File: config.mk
export PLATFORM = asap7
export DESIGN_NAME = cic_capture_sequencer
export DESIGN_NICKNAME = d
export VERILOG_FILES = /design/src/rtl/cic_capture_sequencer.sv
export SDC_FILE = /design/constraint.sdc
export NUM_CORES = 1
export LEC_CHECK = 0
export BUFFER_PORTS_ARGS = -buffer_cell BUFx2_ASAP7_75t_R
export CAP_MARGIN = 20
export CORE_MARGIN = 1
export CORE_UTILIZATION = 53
export CORNER = BC
export DETAILED_ROUTE_END_ITERATION = 7
export HOLD_SLACK_MARGIN = 8.0
export PLACE_DENSITY = 0.84
export SYNTH_ARGS = -nofsm -noshare
export SYNTH_HDL_FRONTEND = slang
export SYNTH_SLANG_ARGS = --single-unit
File: constraint.sdc
# times in ps, capacitances in fF
create_clock -name clk -period 310 [get_ports clk]
set_clock_uncertainty 5 [all_clocks]
set_input_delay 46.5 -clock clk [delete_from_list [all_inputs] [get_ports clk]]
set_output_delay 46.5 -clock clk [all_outputs]
set_load 5 [all_outputs]
File: src/rtl/cic_capture_sequencer.sv
// Sequences one sonar receive record across NUM_CH CIC decimators: blank, capture, drain.
// Latency: a ch_valid pulse is presented on out_valid the following cycle when the grant is free.
// Backpressure: one holding register per channel; a stalled grant is frozen and excess samples set overrun.
module cic_capture_sequencer #(
  parameter int NUM_CH = 4,
  parameter int CH_W   = 2,
  parameter int LEN_W  = 16
) (
  input  logic                clk,
  input  logic                reset_n,
  input  logic                start,
  input  logic                abort,
  input  logic [LEN_W-1:0]    blank_len,
  input  logic [LEN_W-1:0]    record_len,
  output logic                cic_reset_n,
  input  logic [NUM_CH-1:0]   ch_valid,
  input  logic [8*NUM_CH-1:0] ch_data,
  output logic                out_valid,
  input  logic                out_ready,
  output logic [7:0]          out_data,
  output logic [CH_W-1:0]     out_ch,
  output logic                out_last,
  output logic                busy,
  output logic                done,
  output logic [NUM_CH-1:0]   overrun
);

  typedef enum logic [1:0] {IDLE, BLANK, CAPTURE, DRAIN} state_t;

  localparam logic [LEN_W-1:0] LEN_ONE = LEN_W'(1);
  localparam logic [CH_W-1:0]  CH_ONE  = CH_W'(1);
  localparam logic [CH_W-1:0]  CH_MAX  = CH_W'(NUM_CH - 1);
  localparam logic [CH_W:0]    CH_NUM  = (CH_W + 1)'(NUM_CH);

  state_t            state;
  state_t            state_nxt;
  logic [LEN_W-1:0]  blank_q;
  logic [LEN_W-1:0]  record_q;
  logic [LEN_W-1:0]  cnt_q;
  logic [LEN_W-1:0]  cnt_nxt;

  logic [NUM_CH-1:0] hold_full;
  logic [NUM_CH-1:0] hold_last;
  logic [7:0]        hold_data [NUM_CH];

  logic [CH_W-1:0]   rr_ptr;
  logic              grant_lock;
  logic [CH_W-1:0]   grant_q;
  logic [CH_W-1:0]   grant_rr;
  logic [CH_W-1:0]   grant_sel;

  logic              tick;
  logic              start_ok;
  logic              capture_en;
  logic              last_idx;
  logic              xfer;
  logic [NUM_CH-1:0] xfer_vec;
  logic [NUM_CH-1:0] load_vec;
  logic [NUM_CH-1:0] drop_vec;

  // All CICs decimate in phase, so channel 0 alone defines the tick.
  assign tick        = ch_valid[0];
  assign start_ok    = (state == IDLE) && start && !abort;
  assign last_idx    = (cnt_q == record_q - LEN_ONE);
  assign busy        = (state != IDLE);
  assign cic_reset_n = (state != IDLE);

  // Round-robin search: first full register at or after rr_ptr, wrapping.
  always_comb begin : grant_search
    logic [CH_W:0]   sum;
    logic [CH_W-1:0] idx;
    logic            found;
    grant_rr = rr_ptr;
    found    = 1'b0;
    for (int k = 0; k < NUM_CH; k++) begin
      sum = {1'b0, rr_ptr} + (CH_W + 1)'(k);
      if (sum >= CH_NUM) begin
        sum = sum - CH_NUM;
      end
      idx = sum[CH_W-1:0];
      if (!found && hold_full[idx]) begin
        grant_rr = idx;
        found    = 1'b1;
      end
    end
  end

  // A stalled beat keeps its grant so a newly filled register cannot steal it.
  assign grant_sel = grant_lock ? grant_q : grant_rr;
  assign out_valid = |hold_full;
  assign out_ch    = grant_sel;
  assign out_data  = hold_data[grant_sel];
  assign out_last  = out_valid && hold_last[grant_sel];
  assign xfer      = out_valid && out_ready;

  // Per-channel transfer, load and drop decisions for the holding registers.
  always_comb begin
    xfer_vec = '0;
    load_vec = '0;
    drop_vec = '0;
    for (int i = 0; i < NUM_CH; i++) begin
      xfer_vec[i] = xfer && (grant_sel == CH_W'(i));
      load_vec[i] = capture_en && ch_valid[i] && (!hold_full[i] || xfer_vec[i]);
      drop_vec[i] = capture_en && ch_valid[i] && hold_full[i] && !xfer_vec[i];
    end
  end

  // Next-state and done logic; abort overrides every other event.
  always_comb begin
    state_nxt  = state;
    cnt_nxt    = cnt_q;
    capture_en = 1'b0;
    done       = 1'b0;
    case (state)
      IDLE: begin
        if (start) begin
          cnt_nxt = '0;
          if (blank_len != '0) begin
            state_nxt = BLANK;
          end else if (record_len != '0) begin
            state_nxt = CAPTURE;
          end else begin
            state_nxt = DRAIN;
          end
        end
      end
      BLANK: begin
        if (tick) begin
          if (cnt_q + LEN_ONE == blank_q) begin
            cnt_nxt   = '0;
            state_nxt = (record_q != '0) ? CAPTURE : DRAIN;
          end else begin
            cnt_nxt = cnt_q + LEN_ONE;
          end
        end
      end
      CAPTURE: begin
        capture_en = 1'b1;
        if (tick) begin
          if (last_idx) begin
            state_nxt = DRAIN;
          end else begin
            cnt_nxt = cnt_q + LEN_ONE;
          end
        end
      end
      DRAIN: begin
        if (hold_full == '0) begin
          done      = 1'b1;
          state_nxt = IDLE;
        end
      end
      default: state_nxt = IDLE;
    endcase
    if (abort) begin
      state_nxt  = IDLE;
      capture_en = 1'b0;
      done       = 1'b0;
    end
  end

  // State register, lengths latched on an accepted start, tick/sample counter.
  always_ff @(posedge clk) begin
    if (!reset_n) begin
      state    <= IDLE;
      blank_q  <= '0;
      record_q <= '0;
      cnt_q    <= '0;
    end else begin
      state <= state_nxt;
      cnt_q <= cnt_nxt;
      if (start_ok) begin
        blank_q  <= blank_len;
        record_q <= record_len;
      end
    end
  end

  // Holding register occupancy and sticky overrun flags.
  always_ff @(posedge clk) begin
    if (!reset_n) begin
      hold_full <= '0;
      overrun   <= '0;
    end else if (abort) begin
      hold_full <= '0;
    end else begin
      hold_full <= (hold_full & ~xfer_vec) | load_vec;
      if (start_ok) begin
        overrun <= '0;
      end else begin
        overrun <= overrun | drop_vec;
      end
    end
  end

  // Holding register payload; only the last channel can carry the record-end flag.
  always_ff @(posedge clk) begin
    for (int i = 0; i < NUM_CH; i++) begin
      if (load_vec[i]) begin
        hold_data[i] <= ch_data[8*i +: 8];
        hold_last[i] <= (i == NUM_CH - 1) && last_idx;
      end
    end
  end

  // Round-robin pointer advances past each granted channel; grant freezes while stalled.
  always_ff @(posedge clk) begin
    if (!reset_n) begin
      rr_ptr     <= '0;
      grant_lock <= 1'b0;
      grant_q    <= '0;
    end else begin
      if (xfer) begin
        rr_ptr <= (grant_sel == CH_MAX) ? '0 : grant_sel + CH_ONE;
      end
      grant_lock <= out_valid && !out_ready && !abort;
      grant_q    <= grant_sel;
    end
  end

endmodule
==> Word-level counts from Yosys, hierarchy flattened <==
Memories as Yosys holds them, arrays and structs flattened.
Cells that the tools add are included.
{ "word_totals": {"reg_bits": 64, "mem_bits_rw": 32, "inputBits": 73, "out_inout_bits": 19, "elab_cells": 161, "mem_count": 1} }
{ "mem_list": {"columns": ["name", "words", "width", "rd", "rd_clocked_by_memory_dff", "write_ports", "line_no", "text"], "rows": [
  ["hold_data", 4, 8, 1, 0, 4, "44", "logic [7:0] hold_data [NUM_CH];"]
]} }
{ "op_classes": {"n_addsub": 10, "n_lt_le_gt_ge": 9, "eq_ne": 15, "muxes": 53, "bitwise": 5, "reduce_logical": 58} }
{ "ops": {"columns": ["operator", "n"], "rows": [
  ["2-to-1 mux 16 bit", 5],
  ["case mux 16 bit (3 select lines)", 1],
  ["nonzero test 16 bit", 3],
  ["2-to-1 mux 2 bit", 17],
  ["== test 16 bit", 2],
  ["logical AND 1 bit", 29],
  ["2-to-1 mux 1 bit", 23],
  ["adder 16 x 1 -> 16 bit, second input constant", 1],
  ["subtractor 16 x 1 -> 16 bit, second input constant", 1],
  ["< comparator 2 x 3 -> 1 bit, second input constant", 5],
  ["!= test 2 bit, second input constant", 7],
  ["logical NOT 1 bit", 13],
  ["binary-select mux 1 bit (select 2 bit)", 5],
  [">= comparator 3 bit, second input constant", 3],
  ["== test 2 bit, second input constant", 4],
  ["bitwise OR 4 bit", 2],
  ["case mux 2 bit (4 select lines)", 1],
  ["subtractor 2 x 1 -> 2 bit, second input constant", 4],
  ["adder 2 x 2 -> 3 bit, second input constant", 2],
  ["AND reduction 6 bit", 1],
  ["AND reduction 5 bit", 1],
  ["bitwise AND 4 bit", 1],
  ["== test 2 x 1 -> 1 bit, second input constant", 2],
  ["logical NOT 2 bit", 2],
  ["12 further kinds", 15]
]} }

==> Logic depth before layout (Yosys ltp) <==
{ "logic_depth": {"depth_word": 21, "mapped_depth": 13, "ltp_nobuf": 10} }

==> Least setup slack after synthesis <==
No wires, ideal clock.
{ "synth_path": {"kind": "register to register", "startpoint": "register cnt_q[2]", "endpoint": "register cnt_q[1]", "setup_time_ps": 10.1, "arrival_ps": 306.5, "t_required_ps": 294.9, "setup_slack_ps": -11.6, "stages_incl_launch_ff": 12, "path_buffers": 2, "period_less_slack_ps": 321.6, "cell_sequence": "DFFHQNx1 > OR4x1 > BUFx2 > NOR2x1 > XNOR2x2 > OR5x1 > OR4x1 > OR4x1 > AO21x2 > BUFx6f > AO21x1 > OA211x2"} }
{ "synth_via": {"elab_chain_len": 5, "word_cells_on_any_way": 8, "cone_classes": "1 x add/sub; 3 x eq/ne; 3 x mux; 1 x reduce/logical"} }
{ "synth_rtl": {"columns": ["element", "line_no", "text"], "rows": [
  ["from (decl)", "39", "logic [LEN_W-1:0] cnt_q;"],
  ["from (signal assigned)", "171", "cnt_q <= cnt_nxt;"],
  ["adder 16 x 1 -> 16 bit", "129", "if (cnt_q + LEN_ONE == blank_q) begin"],
  ["== test 16 bit", "129", null],
  ["2-to-1 mux 16 bit", "129", null],
  ["2-to-1 mux 16 bit", "128", "if (tick) begin"],
  ["case mux 16 bit (3 select lines)", "114", "case (state)"]
]} }
Several ways; a longest one is shown, not always the timed one. The select of a mux whose other input is x is not followed.
A chain may end at the register's enable or synchronous reset.

==> Worst setup path after layout <==
{ "layout_path": {"startpoint": "register hold_full[3]", "endpoint": "output out_data[1]"} }
{ "layout_via": {"elab_chain_len": 14, "word_cells_on_any_way": 23, "cone_classes": "16 x mux; 6 x reduce/logical; 1 x memory"} }
{ "layout_rtl": {"columns": ["element", "line_no", "text"], "rows": [
  ["from (decl)", "42", "logic [NUM_CH-1:0] hold_full;"],
  ["from (signal assigned)", "187", "hold_full <= (hold_full & ~xfer_vec) | load_vec;"],
  ["binary-select mux 1 bit (select 2 bit)", "81", "if (!found && hold_full[idx]) begin"],
  ["2-to-1 mux 1 bit (implied by the code)", "81", null],
  ["2-to-1 mux 1 bit", "81", null],
  ["logical NOT 1 bit", "81", null],
  ["logical AND 1 bit", "81", null],
  ["2-to-1 mux 1 bit", "81", null],
  ["logical NOT 1 bit", "81", null],
  ["logical AND 1 bit", "81", null],
  ["2-to-1 mux 1 bit", "81", null],
  ["logical NOT 1 bit", "81", null],
  ["logical AND 1 bit", "81", null],
  ["2-to-1 mux 2 bit (*)", "81", null],
  ["2-to-1 mux 2 bit (*)", "89", "assign grant_sel = grant_lock ? grant_q : grant_rr;"],
  ["memory read (4 x 8 bit) (*)", null, null],
  ["to (decl)", "20", "output logic [7:0] out_data,"]
]} }
Mark *: on every way between the ends. The rest lies on a longest branch, timed or not. The select of a mux whose other input is x is not followed.

==> results.py <==
metrics = {
    "run_status": {
        "outcome": "complete, but fails checks",
        "violations": "negative setup slack",
    },
    "timing": {
        "fin_crit_sh_pct": 105,
        "hold_viol": 0,
        "period_needed_ps": 326,
        "setup_violations": 8,
        "slew_headroom_pct": 63.7,
        "worst_slew_pin_slew_ps": 116,
        "max_freq_ghz": 3.06,
        "setup_slack_ps": -16.3,
        "grt_setup_unrepaired": "true",
        "slew_violations": 0,
    },
    "power": {
        "internal-power_uw": 868,
        "leakagePower_uw": 0.0706,
        "ir_drop_v": 0.00398,
        "power_density_nw_per_um2": 12200,
        "swShare_pct": 29.1,
        "clockPowerShare_pct": 27.5,
        "power_frac_seq_pct": 47.5,
        "combPwrFrac_pct": 25.0,
        "switchingPower_uw": 356,
    },
    "route": {
        "route.detailed.drc": 0,
        "viasPerCell": 7.09,
        "ant_nets": 0,
        "vias": 6551,
        "drt_iter0_drc": 148,
        "wire_per_inst_um": 1.96,
        "drt_pass1_iterations": 4,
        "wl_mm": 1.82,
    },
    "setup_path": {
        "worst-path-buf-inv": 2,
        "crit_type": "reg2out",
        "worst_path_dominant_cell_family": "compound AO/OA/AOI/OAI gates",
        "path_max_fanout": 6,
        "required_ps": 259,
        "worst_ep_arrival_time_ps": 275,
        "path_cells": "AND3x1 > AOI221x1 > AO221x1 > OAI21x1 > BUFx10 > NAND2x1 > OA211x2 > AO21x1 > BUFx3",
        "critPathCaptureType": "primary output",
        "slowest_delay_ps": 51,
        "start_kind": "flip-flop",
        "crit_slowest_cell": "DFFHQNx2",
    },
    "synthesis": {
        "yosys_register_bits": 96,
        "synthFlopType": "DFFHQNx1",
        "yosys.area.top_type": "DFFHQNx1",
        "syn_inst": 647,
        "ys_types": 34,
        "netlist_top_cells_count": "DFFHQNx1, AO21x1, INVx1, NAND2x1, NOR2x1",
        "yosysMostFrequentCell": "DFFHQNx1",
        "synth_nets": 720,
        "ys_seq_area_share_pct": 34.7,
        "synth_top_area_share_pct": 34.7,
        "netlist_area_um2": 80.7,
        "synth_area_leaders": "DFFHQNx1, OA211x2, AO21x1",
        "avgSynthCellArea_um2": 0.125,
        "async_reset_ff_share_pct": 0,
        "synth_warnings": 1,
    },
    "clock_tree": {
        "cts_buffers": 9,
        "htree_levels": 3,
        "clock_sinks": 96,
        "cts.clk_slew.worst_paths_ps": 23,
        "insertion_delay_ps": 51,
        "clock_path_buffers": 2,
        "cts_root_buf": "BUFx4",
        "cts_tree": "built",
    },
    "floorplanning": {
        "rows": 45,
        "die_h_um": 14.3,
        "core_area_um2": 150,
        "ioPinCount": 92,
        "dieArea_um2": 206,
        "start_util_pct": 53.9,
        "fp.dieW_um": 14.3,
    },
    "global_route": {
        "grt_first_pass_wirelength_mm": 2.86,
        "grt_max_degree": 42,
        "grt-ovfl-total": 0,
        "grt_pass1_vias": 6111,
        "grt_usage_pct": 10.6,
    },
    "run": {
        "maxCapViolations": 0,
    },
    "finish": {
        "drive_gt1_share_pct": 46.6,
        "post-route-util_pct": 67.0,
        "final_nets": 902,
        "nFillCells": 662,
        "multi_input_area_um2": 47.0,
        "diodes": 0,
        "register_area_um2": 28.1,
        "areaGrowthSynthToFinish_pct": 24.2,
        "fin_cells": 924,
    },
    "placed_design": {
        "io_buffer_count": 91,
        "dp_hpwl_mm": 1.31,
        "placed_cells_incl_taps": 826,
        "place_congestion": 0.620,
    },
    "hold_path": {
        "hp-class": "in2reg",
    },
}
## worst register-to-register path: cells and delay by family (launching register included)
kind,cells,stage delay [ps]
compound gates,3,62
flops,1,45
simple gates,6,158
buf+inv,2,37
## cell type report
type | count | area share (%)
clock inverters | 5 | 1.18
flip-flops and latches | 96 | 28.0
well taps | 90 | 2.62
multi-input cells | 448 | 46.9
clock buffers | 11 | 1.59
inverters | 59 | 2.62
repair buffers | 215 | 17.1
## metrics by stage
| stage | power [uW] | setup TNS, ps | setup WS (ps) | hold WS (ps) | instance area, um2 |
|---|---|---|---|---|---|
| 6_report | 1220 | -111 | -16.3 | 10.2 | 100 |
| 5_1_grt | 1250 | -184 | -23.9 | 8.21 | 100 |
| 4_1_cts | 1220 | -111 | -15.3 | 8.03 | 97.8 |
| 3_5_place_dp | 879 | -39.4 | -5.34 | 40.6 | 90.7 |
| 3_3_place_gp | 874 | 0 | 0.598 | 40.8 | 90.7 |
| 2_1_floorplan | 822 | -2.28 | -2.28 | 39.4 | 81.1 |
## cells by family after synthesis
family	share of synthesized area, %
AO/OA/AOI/OAI	22.6
buffers and inverters	7.46
flip-flops	34.7
AND/OR/NAND/NOR	26.9
XOR/XNOR	8.35
## final timing paths
path / startpoint / to / slack (ps) / cells past startpoint
setup / recovery: hold_full[3] / out_data[1] / -16 / 9
setup reg to reg: cnt_q[2] / cnt_q[9] / 2 / 11
hold reg to reg: overrun[0] / overrun[0] / 41 / 2
hold / removal: abort / state[0] / 10 / 3
## routing by layer
metal,wire (um),vias up,GRT usage [%]
M2,640,3436,23.7
M3,919,457,21.3
M6,0,0,0
M7,0,-,0
M5,58,0,3.11
M4,197,52,3.25
M1,-,2606,-
## what timing repair did
action / in CTS / in global routing
gates resized for setup: 16 / 4
hold buffers: 40 / 21
setup buffers: 9 / 9
hold endpoints to repair: 40 / 21
gates cloned: 2 / 1
pin swaps: 4 / 3
endpoints found under the setup margin: 15 / 20
## registers in the layout, summed over array words and instances, names as in the netlist
| signal | flops |
|---|---|
| hold_data | 32 |
| rr_ptr | 2 |
| blank_q | 16 |
| grant_lock | 1 |
| state | 2 |
| grant_q | 2 |
| hold_last | 1 |
| record_q | 16 |
| hold_full | 4 |
| overrun | 4 |
| cnt_q | 16 |
## layout by cell type, fill, tap and decap left out, drive strengths merged, types with 2 or more instances in the layout
| cell | synthesis | routed |
|---|---|---|
| NAND2 | 53 | 53 |
| AO22 | 2 | 2 |
| OA211 | 47 | 47 |
| AND5 | 3 | 3 |
| INV | 59 | 61 |
| AND4 | 9 | 9 |
| OR2 | 8 | 8 |
| AO221 | 2 | 2 |
| OAI21 | 6 | 6 |
| XNOR2 | 31 | 31 |
| AO32 | 14 | 14 |
| OR5 | 8 | 8 |
| NOR2 | 51 | 51 |
| XOR2 | 11 | 11 |
| OR3 | 17 | 17 |
| OR4 | 19 | 19 |
| BUF | 44 | 226 |
| DFFHQN | 96 | 96 |
| AOI21 | 19 | 19 |
| AND2 | 28 | 28 |
| NOR3 | 3 | 3 |
| OA21 | 15 | 15 |
| AO21 | 62 | 62 |
| AND3 | 36 | 36 |
| CKINVDC | 0 | 3 |
## power by group through the flow
stage	Combinational [uW]	Sequential [uW]	Clock, uW
after detailed placement	279	600	0
after floorplan	227	595	0
after global placement	276	599	0
after CTS	297	581	339
final	306	582	337
after global routing	317	585	352
No activity file was read; power rests on OpenSTA's default activity.
